### config.mk
export PLATFORM = asap7
export DESIGN_NAME = prince_sbox_sched
export DESIGN_NICKNAME = d
export VERILOG_FILES = /design/src/rtl/prince_mask_pkg.sv /design/src/rtl/rnd_fifo2.sv /design/src/rtl/prince_sbox_sched.sv
export SDC_FILE = /design/constraint.sdc
export NUM_CORES = 1
export LEC_CHECK = 0
export BUFFER_PORTS_ARGS = -buffer_cell BUFx2_ASAP7_75t_R
export CAP_MARGIN = 20
export CORE_ASPECT_RATIO = 2
export CORE_MARGIN = 0.5
export CORE_UTILIZATION = 59
export CORNER = BC
export CTS_BUF_LIST = BUFx2_ASAP7_75t_R
export CTS_CLUSTER_SIZE = 12
export DETAILED_ROUTE_END_ITERATION = 10
export GPL_ROUTABILITY_DRIVEN = 1
export PLACE_DENSITY = 0.9
export REMOVE_ABC_BUFFERS = 1
export SYNTH_ARGS = -nofsm -noshare
export SYNTH_HDL_FRONTEND = slang
export SYNTH_HIERARCHICAL = 1
export SYNTH_MINIMUM_KEEP_SIZE = 0
export SYNTH_SLANG_ARGS = --single-unit
### constraint.sdc
# times in ps, capacitances in fF
create_clock -name clk -period 596 [get_ports clk]
set_input_delay 29.8 -clock clk [delete_from_list [all_inputs] [get_ports clk]]
set_output_delay 29.8 -clock clk [all_outputs]
set_load 3 [all_outputs]
### src/rtl/prince_mask_pkg.sv
// Shared constants and types for the masked PRINCE S-box pipeline controller.
package prince_mask_pkg;

  localparam int unsigned RND_W  = 32;
  localparam int unsigned CNT_W  = 16;
  localparam int unsigned HALF_W = 16;

  // Field offsets inside one 16-bit layer half; layer B repeats them above HALF_W.
  localparam int unsigned A_R1_LO = 0;
  localparam int unsigned A_R1_HI = 5;
  localparam int unsigned A_R2_LO = 6;
  localparam int unsigned A_R2_HI = 11;
  localparam int unsigned A_KL_LO = 12;
  localparam int unsigned A_KL_HI = 13;
  localparam int unsigned A_MN_LO = 14;
  localparam int unsigned A_MN_HI = 15;

  typedef enum logic [1:0] {
    FILL,
    RUN,
    FLUSH
  } state_t;

endpackage

### src/rtl/rnd_fifo2.sv
// Two-entry randomness word FIFO with occupancy count and synchronous clear.
module rnd_fifo2 #(
  parameter int unsigned W = 32
) (
  input  logic         clk,
  input  logic         rst,
  input  logic         i_clr,
  input  logic         i_push,
  input  logic [W-1:0] i_din,
  input  logic         i_pop,
  output logic [W-1:0] o_head,
  output logic [1:0]   o_cnt
);

  logic [W-1:0] r_mem [2];
  logic         r_wr_ptr;
  logic         r_rd_ptr;
  logic [1:0]   r_cnt;

  // Cleared words are zeroed so discarded randomness never lingers in storage.
  always_ff @(posedge clk) begin
    if (rst || i_clr) begin
      r_mem[0] <= '0;
      r_mem[1] <= '0;
      r_wr_ptr <= 1'b0;
      r_rd_ptr <= 1'b0;
      r_cnt    <= '0;
    end else begin
      if (i_push) begin
        r_mem[r_wr_ptr] <= i_din;
        r_wr_ptr        <= ~r_wr_ptr;
      end
      if (i_pop) r_rd_ptr <= ~r_rd_ptr;
      if (i_push && !i_pop)      r_cnt <= r_cnt + 2'd1;
      else if (i_pop && !i_push) r_cnt <= r_cnt - 2'd1;
    end
  end

  assign o_head = r_mem[r_rd_ptr];
  assign o_cnt  = r_cnt;

endmodule

### src/rtl/prince_sbox_sched.sv
// Sequencer for the 4-stage masked PRINCE S-box: valid pipe, global stall,
// per-nibble randomness delivery and usage statistics.
module prince_sbox_sched #(
  parameter int unsigned RND_W = prince_mask_pkg::RND_W,
  parameter int unsigned CNT_W = prince_mask_pkg::CNT_W
) (
  input  logic             clk,
  input  logic             rst,
  input  logic             flush,
  input  logic             in_valid,
  output logic             in_ready,
  output logic             out_valid,
  input  logic             out_ready,
  input  logic             rnd_valid,
  input  logic [RND_W-1:0] rnd_data,
  output logic             rnd_ready,
  output logic [3:0]       stage_en,
  output logic [15:0]      rnd_a,
  output logic [15:0]      rnd_b,
  output logic [CNT_W-1:0] words_used,
  output logic [CNT_W-1:0] starve_cnt
);

  import prince_mask_pkg::*;

  state_t             r_state;
  state_t             w_state_nxt;
  logic [4:1]         r_v;
  logic [HALF_W-1:0]  r_rb1;
  logic [HALF_W-1:0]  r_rb2;
  logic               w_adv;
  logic               w_fire;
  logic               w_push;
  logic [RND_W-1:0]   w_head;
  logic [1:0]         w_fifo_cnt;

  assign w_adv     = !(r_v[4] && !out_ready);
  assign w_fire    = stage_en[0];
  assign w_push    = rnd_valid && rnd_ready;
  assign out_valid = r_v[4];

  rnd_fifo2 #(.W(RND_W)) u_fifo (
    .clk    (clk),
    .rst    (rst),
    .i_clr  (flush),
    .i_push (w_push),
    .i_din  (rnd_data),
    .i_pop  (w_fire),
    .o_head (w_head),
    .o_cnt  (w_fifo_cnt)
  );

  always_ff @(posedge clk) begin
    if (rst) r_state <= FILL;
    else     r_state <= w_state_nxt;
  end

  always_comb begin
    w_state_nxt = r_state;
    case (r_state)
      FILL:    if (w_fifo_cnt == 2'd2) w_state_nxt = RUN;
      RUN:     w_state_nxt = RUN;
      FLUSH:   w_state_nxt = FILL;
      default: w_state_nxt = FILL;
    endcase
    if (flush) w_state_nxt = FLUSH;
  end

  // flush outranks both the accept and the PRNG push in its cycle.
  always_comb begin
    in_ready  = 1'b0;
    rnd_ready = 1'b0;
    stage_en  = '0;
    if (!rst) begin
      in_ready  = (r_state == RUN) && w_adv && (w_fifo_cnt != 2'd0) && !flush;
      rnd_ready = (w_fifo_cnt < 2'd2) && (r_state != FLUSH) && !flush;
      stage_en  = {w_adv && r_v[3], w_adv && r_v[2], w_adv && r_v[1],
                   w_adv && in_valid && in_ready};
    end
  end

  // Layer-B half rides r_rb1 -> r_rb2 -> rnd_b alongside the nibble to reach S3.
  always_ff @(posedge clk) begin
    if (rst || flush) begin
      r_v   <= '0;
      rnd_a <= '0;
      r_rb1 <= '0;
      r_rb2 <= '0;
      rnd_b <= '0;
    end else begin
      if (w_adv) r_v <= {r_v[3:1], w_fire};
      if (stage_en[0]) begin
        rnd_a <= w_head[HALF_W-1:0];
        r_rb1 <= w_head[2*HALF_W-1:HALF_W];
      end
      if (stage_en[1]) r_rb2 <= r_rb1;
      if (stage_en[2]) rnd_b <= r_rb2;
    end
  end

  always_ff @(posedge clk) begin
    if (rst) begin
      words_used <= '0;
      starve_cnt <= '0;
    end else begin
      if (w_fire && (words_used != '1)) words_used <= words_used + 1'b1;
      if ((r_state == RUN) && in_valid && (w_fifo_cnt == 2'd0) && (starve_cnt != '1))
        starve_cnt <= starve_cnt + 1'b1;
    end
  end

endmodule

==> results.cfg, run 1 <==
[outcome]
status = completed

[logic_synthesis]
synthSimpleGateAreaFrac_pct = 18.3
synth-xor-area-share_pct = 1.61
synth_cells = 833
synth.area.top_cells = DFFHQNx1 (46%), OA211x2 (15%), NAND2x1 (8.1%), INVx1 (5.1%), AO21x1 (4.8%)
synth_compound_area_share_pct = 24.9
synth_warnings = 33
avgSynthCellArea_sq_um = 0.131
synth_area_sq_um = 110
synth_fa_ha_area_share_pct = 0
synth-seq-cells = 171
synth.yosys.seq_area_share_pct = 45.5
synth_comb_area_leader = compound AO/OA/AOI/OAI gates
synth_top_area_share_pct = 45.5
netlist.top_cell.by_area = DFFHQNx1
synth.distinct_cells = 30

[clocking]
root_buffer = BUFx2
cts_tree = done
path_clk_slew_ps = 39
cts_buffer_depth = 2
clock_latency_ps = 65
cts_buffers = 17
h-tree-depth = 4
cts.sinks = 171
postCtsSetupBuffers = 0

[placement]
postPlaceCellArea_sq_um = 117
port_buffers = 108
dp_hpwl_um = 1210
place.gp.congestion = 0.514
dp_slack_ps = 184

[timing]
layout_setup_ws_ps = 217
fmax_ghz = 2.64
slew_viol_final = 0
rsz0062_at_grt = no
fin_skew_ps = 6.86
period_minus_slack_ps = 379
setup_viol = 0
fin_crit_sh_pct = 63.6
hold_viol = 0
timing.setup.tns_ps = 0
tightest_slew_ps = 227
slew_headroom_pct = 29.2

[drt]
dr_total_vias = 7634
drtPass1Iterations = 4
wl_per_cell_um = 1.66
ant_nets = 0
first_iter_violations = 161
drc = 0
wl_um = 1880
via_per_inst = 6.76

[global_routing]
overflow = 0
first_global_vias = 7148
grt_use_m2_pct = 23.6
use_m4_pct = 2.94
grt_use_total_pct = 10.9
grt_max_degree = 72
m3_usage_pct = 23.4
grt_pass1_wl_um = 3110
busiest_layer = M2

[layout]
layout_common_cells = BUFx2 (199), DFFHQNx1 (170), OA211x2 (137)
design_area_sq_um = 127
final_common_cell = BUFx2
areaGrowthSynthToFinish_pct = 15.6
diodes = 0
drive_gt1_share_pct = 43.7
nets = 1013
final_util_pct = 69.1
fill_cells = 860

[floorplanning]
io_pins = 109
num_rows = 71
coreArea_sq_um = 183
design.die.area_sq_um = 216
die_height_um = 20.3
start_util_pct = 59.8
fp.dieW_um = 10.6

[pwr]
p_leak_nw = 82.9
p_int_mw = 0.522
p_comb_share_pct = 5.5
seqPwrFrac_pct = 59.4
swShare_pct = 28.6
clock_power_share_pct = 35.0
p_switching_mw = 0.209
pwr_density_cell_nw_per_um2 = 5780
max-vdd-ir-drop_mv = 2.13
fin_total_pwr_mw = 0.732

[setup_path]
arrival_ps = 429
worstPathMaxFanout = 71
startpoint_type = primary input
end_kind = register
path_class = primary input to register
worstPathRequired_ps = 646

[job]
maxCapViolCount = 0

[worst_hold_path]
hold_class = primary input to register
## timing repair
| action | CTS | global route |
|---|---|---|
| resized for setup | 0 | 0 |
| hold endpoints to repair | 76 | 6 |
| hold buffers | 70 | 4 |
## per-layer routing
layer / part of all wire [%] / wire length, um
M2: 35 / 661
M3: 53 / 995
M4: 9.2 / 173
M5: 2.7 / 50
M6: 0 / 0
M7: 0 / 0
## synthesized netlist by cell type
| library cell | instances |
|---|---|
| DFFHQNx1 | 171 |
| OA211x2 | 137 |
| INVx1 | 128 |
| NAND2x1 | 101 |
| AO21x1 | 60 |
| BUFx2 | 50 |
| OA21x2 | 40 |
| OR3x1 | 25 |
| AND2x2 | 17 |
| AND3x1 | 13 |
| NOR2x1 | 13 |
| XNOR2x2 | 11 |
| AND4x1 | 8 |
| BUFx3 | 8 |
| OR4x1 | 7 |
| OR5x1 | 7 |
| NOR3x1 | 6 |
| AND5x1 | 5 |
| AOI211x1 | 5 |
| BUFx6f | 5 |
| AOI21x1 | 4 |
| OAI21x1 | 3 |
| NAND2x2 | 2 |
| AND3x2 | 1 |
| AND5x2 | 1 |
| NAND3x1 | 1 |
| NAND3x2 | 1 |
| OA31x2 | 1 |
| OR2x2 | 1 |
| OR3x2 | 1 |
## stage by stage
step           hold slack, ps  instances
5_1_grt                 0.258       1130
4_1_cts                  1.82       1126
2_1_floorplan            24.5        770
3_3_place_gp             38.5       1022
6_report                 6.56       1130
3_5_place_dp             39.0       1024
## critical path, stage by stage
cell and delay [ps]:
BUFx2 10, BUFx2 12, BUFx2 34, NOR2x1 13
BUFx3 41, OA211x2 51, AND2x2 47, NAND2x2 109
OA211x2 41
## area by class of cell
class,instances,area (sq um),area share (%)
clock inverters,15,2.78,2.20
flip-flops and latches,171,49.9,39.4
inverters,128,5.60,4.42
well taps,142,4.14,3.27
multi-input cells,471,49.0,38.7
clock buffers,17,1.24,0.979
repair buffers,186,14.0,11.0
## sequential cells by signal (all words and copies together), names as in the netlist, 4 cells and up, named ones only
signal	count
u_fifo/r_mem	64
r_rb1	16
r_rb2	16
rnd_a	16
rnd_b	16
starve_cnt	16
words_used	16
r_v	4
## kinds of logic (layout without fill, tap and decap cells)
kind of cell,after synthesis,after routing
flip-flops,171,171
XOR/XNOR,11,11
AND/OR/NAND/NOR,210,210
AO/OA/AOI/OAI,250,250
buffers and inverters,191,346
## power groups by stage
stage / Combinational (mW) / Clock, mW / Sequential, mW
floorplan: 0.0171 / 0 / 0.451
global placement: 0.0276 / 0 / 0.451
detailed placement: 0.0294 / 0 / 0.451
CTS: 0.0394 / 0.258 / 0.435
global route: 0.0422 / 0.270 / 0.435
finish: 0.0405 / 0.256 / 0.435
## path summary, 6_finish.rpt
kind / start / to / slack [ps] / cells past startpoint
worst max-delay path: rst / u_fifo/r_mem[0][30]$_SDFFCE_PN0P_ / 217 / 9
worst min register to register: starve_cnt[15]$_SDFFE_PP0P_ / starve_cnt[15]$_SDFFE_PP0P_ / 41 / 1
worst max register to register: u_fifo/o_cnt[1]$_SDFFE_PP0P_ / u_fifo/r_mem[0][30]$_SDFFCE_PN0P_ / 258 / 6
worst min-delay path: rnd_data[15] / u_fifo/r_mem[0][15]$_SDFFCE_PN0P_ / 7 / 4
Note: power is estimated with default switching activity, not from simulation.
==> inputs of run 2 (changes only) <==
CORE_UTILIZATION = 54   (was 59)
PLACE_DENSITY = 0.88   (was 0.9)
clock period = 320 ps   (was 596 ps; I/O delays follow)
==> results.cfg, run 2 (same netlist as run 1, synthesis figures left out) <==
[timing]
hold_viol = 0
fin_skew_ps = 6.77
slew_viol_final = 0
tightest_slew_ps = 171
setup_viol = 0
layout_setup_ws_ps = 59.3
rsz0062_at_grt = no
timing.setup.tns_ps = 0
fin_crit_sh_pct = 81.5
period_minus_slack_ps = 261
slew_headroom_pct = 46.4
fmax_ghz = 3.84

[placement]
port_buffers = 108
place.gp.congestion = 0.517
placed_cells = 1042
dp_slack_ps = 75.1
dp_hpwl_um = 1250

[floorplanning]
coreArea_sq_um = 200
num_rows = 74
start_util_pct = 54.9
fp.dieW_um = 11.1
die_height_um = 21.1
design.die.area_sq_um = 234
io_pins = 109

[job]
maxCapViolCount = 0

[clocking]
path_clk_slew_ps = 42
postCtsSetupBuffers = 0
cts.sinks = 171
h-tree-depth = 4
cts_tree = done
root_buffer = BUFx2
clock_latency_ps = 66
ctsHoldBuffers = 136
cts_buffers = 17
cts_buffer_depth = 2
post_cts_resized = 0

[drt]
dr_total_vias = 8162
drtPass1Iterations = 4
wl_per_cell_um = 1.74
ant_nets = 0
via_per_inst = 6.72
first_iter_violations = 207
drc = 0
wl_um = 2110

[setup_path]
reg2reg_to = u_fifo/r_mem[1][12]$_SDFFCE_PN0P_
startpoint_type = register
worstPathRequired_ps = 376
path_class = register to register
arrival_ps = 316
r2r_setup_slack_ps = 59
r2r-start = u_fifo/o_cnt[1]$_SDFFE_PP0P_
path_cells = INVx1 -> INVx1 -> OA211x2 -> AND2x2 -> BUFx3 -> NAND2x1 -> BUFx3 -> OA211x2 -> BUFx2
max_stage_delay_ps = 40
end_kind = register
r2r_cells = 9
worstPathMaxFanout = 36
critPathSlowestCell = DFFHQNx1

[pwr]
fin_total_pwr_mw = 1.37
p_leak_nw = 87.9
pwr_density_cell_nw_per_um2 = 10300
max-vdd-ir-drop_mv = 5.35

[worst_hold_path]
min-delay-start = rnd_data[0]
hold_class = primary input to register
hold_end = u_fifo/r_mem[1][0]$_SDFFCE_PN0P_
hold_depth = 5

[global_routing]
grt_pass1_wl_um = 3500
first_global_vias = 7729
grt_use_total_pct = 11.1
grt_max_degree = 70
overflow = 0

[layout]
diodes = 0
areaGrowthSynthToFinish_pct = 21.4
finalNonFillerCells = 1215
top_register = u_fifo/r_mem
final_common_cell = BUFx2
layout_common_cells = BUFx2 (266), DFFHQNx1 (170), OA211x2 (137)
final_util_pct = 66.6
nets = 1092
drive_gt1_share_pct = 47.9
largest_reg_flops = 64

[outcome]
status = completed
run 2: changes by cell type in the layout (fill, tap and decap cells not counted), moves of 2 or more:
cell,change
BUFx3,+12
BUFx12f,-2
BUFx6f,+2
CKINVDCx5p33,+2
CKINVDCx8,+3
INVx8,-2
INVx3,+2
INVx6,-2
BUFx2,+67
run 2: through the flow:
stage	hold slack, ps	area, sq um
after global placement	35.2	118
after floorplan	10.7	104
after detailed placement	35.2	118
after global routing	0.154	133
after CTS	2.01	133
final	4.68	133
run 2: layout make-up:
type                            count  area [sq um]
Clock buffer                       17          1.24
Fill cell                         905          66.6
Timing Repair Buffer              265          19.7
Multi-Input combinational cell    471          49.0
Clock inverter                     15          3.27
Tap cell                          148          4.32
Sequential cell                   171          49.9
Inverter                          128          5.60
run 2: worst max-delay path by stage:
stage / endpoint / from / slack (ps) / cells after the start
floorplan: u_fifo/o_cnt[1]$_SDFFE_PP0P_ / flush / -128 / 8
global placement: words_used[4]$_SDFFE_PP0P_ / words_used[4]$_SDFFE_PP0P_ / 78 / 5
detailed placement: u_fifo/r_mem[1][7]$_SDFFCE_PN0P_ / u_fifo/o_cnt[1]$_SDFFE_PP0P_ / 75 / 8
CTS: u_fifo/r_mem[1][28]$_SDFFCE_PN0P_ / u_fifo/o_cnt[1]$_SDFFE_PP0P_ / 63 / 9
global route: u_fifo/r_mem[1][28]$_SDFFCE_PN0P_ / u_fifo/o_cnt[1]$_SDFFE_PP0P_ / 53 / 9
finish: u_fifo/r_mem[1][12]$_SDFFCE_PN0P_ / u_fifo/o_cnt[1]$_SDFFE_PP0P_ / 59 / 9
run 2: metal layers:
metal  global-route usage (%)  vias to the layer above  wire length (um)
M7                          0                        -                 0
M2                       25.0                     4339               757
M5                       2.28                        0                32
M6                          0                        0                 0
M4                       2.88                       44               200
M3                       23.6                      509              1120
M1                          -                     3270                 -
run 2: power by group:
group          switching (mW)  leakage (nW)  internal, mW
clock network           0.348          2.21         0.126
registers             0.00327          28.3         0.806
logic                  0.0395          57.4        0.0457
run 2: critical path: cells and delay by family (launching register included):
kind	cells	cell delay, ps
buf+inv	5	111
flops	1	40
simple gates	2	35
compound gates	2	57
==> inputs of run 3 (changes only) <==
CORE_UTILIZATION = 59   (was 54)
PLACE_DENSITY = 0.9   (was 0.88)
clock period = 260 ps   (was 320 ps; I/O delays follow)
==> results.cfg, run 3 (same netlist as run 1, synthesis figures left out) <==
[outcome]
status = completed

[timing]
slew_headroom_pct = 59.5
period_minus_slack_ps = 248
setup_viol = 0
fin_crit_sh_pct = 95.3
tightest_slew_ps = 130
rsz0062_at_grt = no
hold_viol = 0
slew_viol_final = 0
fin_skew_ps = 6.83
fmax_ghz = 4.04

[layout]
design_area_sq_um = 133
nets = 1107
diodes = 0
final_common_cell = BUFx2
top_register = u_fifo/r_mem
drive_gt1_share_pct = 48.7
areaGrowthSynthToFinish_pct = 21.4
final_util_pct = 72.6
layout_common_cells = BUFx2 (274), DFFHQNx1 (170), OA211x2 (137)
largest_reg_flops = 64

[floorplanning]
fp.dieW_um = 10.6
design.die.area_sq_um = 216
die_height_um = 20.3
coreArea_sq_um = 183
start_util_pct = 59.8
io_pins = 109
num_rows = 71

[pwr]
pwr_density_cell_nw_per_um2 = 12300
p_leak_nw = 89.1
max-vdd-ir-drop_mv = 6.28

[setup_path]
path_class = register to register
arrival_ps = 300
startpoint_type = register
worstPathRequired_ps = 312
end_kind = register
worstPathMaxFanout = 9

[clocking]
path_clk_slew_ps = 39
clock_latency_ps = 64
cts_tree = done
cts_buffers = 17
cts_buffer_depth = 2
h-tree-depth = 4
root_buffer = BUFx2
cts.sinks = 171

[drt]
wl_um = 2040
first_iter_violations = 246
ant_nets = 0
wl_m3_um = 1120
via_per_inst = 6.72
wl_m4_um = 192
wl_per_cell_um = 1.67
drc = 0
drtPass1Iterations = 4
dr_total_vias = 8230
wl_m2_um = 690

[global_routing]
grt_pass1_wl_um = 3300
first_global_vias = 7548
grt_use_total_pct = 11.6
grt_max_degree = 70
overflow = 0

[placement]
place.gp.congestion = 0.528
postPlaceCellArea_sq_um = 119
port_buffers = 108
dp_hpwl_um = 1280

[job]
maxCapViolCount = 0

[worst_hold_path]
hold_class = primary input to register
-- run 3: changes by cell type in the layout (fill, tap and decap cells not counted), moves of 2 or more --
cell / delta
BUFx2: +8
BUFx3: +5
CKINVDCx8: -4
INVx2: +3
INVx5: +3
BUFx6f: +2
INVx6: +2
-- run 3: metrics by stage --
stage	TNS, ps	worst slack (ps)	std cells	hold slack, ps	power, mW
floorplan	-10168	-185	770	7.73	1.07
global placement	0	21.8	1042	30.6	1.10
detailed placement	0	17.6	1042	30.8	1.10
CTS	0	0.830	1214	0.877	1.63
global route	0	6.52	1224	0.350	1.67
finish	0	12.3	1224	4.87	1.63
-- run 3: cell type report --
| class | count | area, sq um |
|---|---|---|
| fillers | 807 | 50.3 |
| flip-flops and latches | 171 | 49.9 |
| multi-input cells | 471 | 49.0 |
| repair buffers | 280 | 21.0 |
| inverters | 128 | 5.60 |
| well taps | 142 | 4.14 |
| clock inverters | 15 | 2.07 |
| clock buffers | 17 | 1.24 |
-- run 3: path summary, 6_finish.rpt --
path	from	end	slack (ps)	depth (start not counted)
min	rnd_data[8]	u_fifo/r_mem[0][8]$_SDFFCE_PN0P_	5	5
max reg2reg	words_used[8]$_SDFFE_PP0P_	words_used[4]$_SDFFE_PP0P_	12	5
min reg2reg	starve_cnt[15]$_SDFFE_PP0P_	starve_cnt[15]$_SDFFE_PP0P_	41	1
max	words_used[8]$_SDFFE_PP0P_	words_used[4]$_SDFFE_PP0P_	12	5
-- run 3: critical path, stage by stage (launching register included) --
cell	delay, ps
DFFHQNx1	52
OR5x1	47
OR5x1	58
NAND3x2	36
OR3x2	23
AND3x2	20
-- run 3: routing by layer --
metal | GRT usage [%] | share of wire (%)
M5 | 2.58 | 2.1
M3 | 25.8 | 55
M7 | 0 | 0
M2 | 24.6 | 34
M6 | 0 | 0
M4 | 3.03 | 9.4
-- run 3: what timing repair did --
item	CTS	global route
setup buffers	0	1
pin swaps	0	1
hold buffers	140	9
endpoints found under the setup margin	1	1
gates resized for setup	1	0
endpoints found under the hold margin	85	9
-- run 3: power breakdown --
part / internal, mW / leakage (nW) / total [mW] / switching [mW]
registers: 0.992 / 28.3 / 0.996 / 0.00395
clock network: 0.137 / 1.86 / 0.532 / 0.394
logic: 0.0585 / 59.0 / 0.107 / 0.0486
total: 1.19 / 89.1 / 1.63 / 0.447
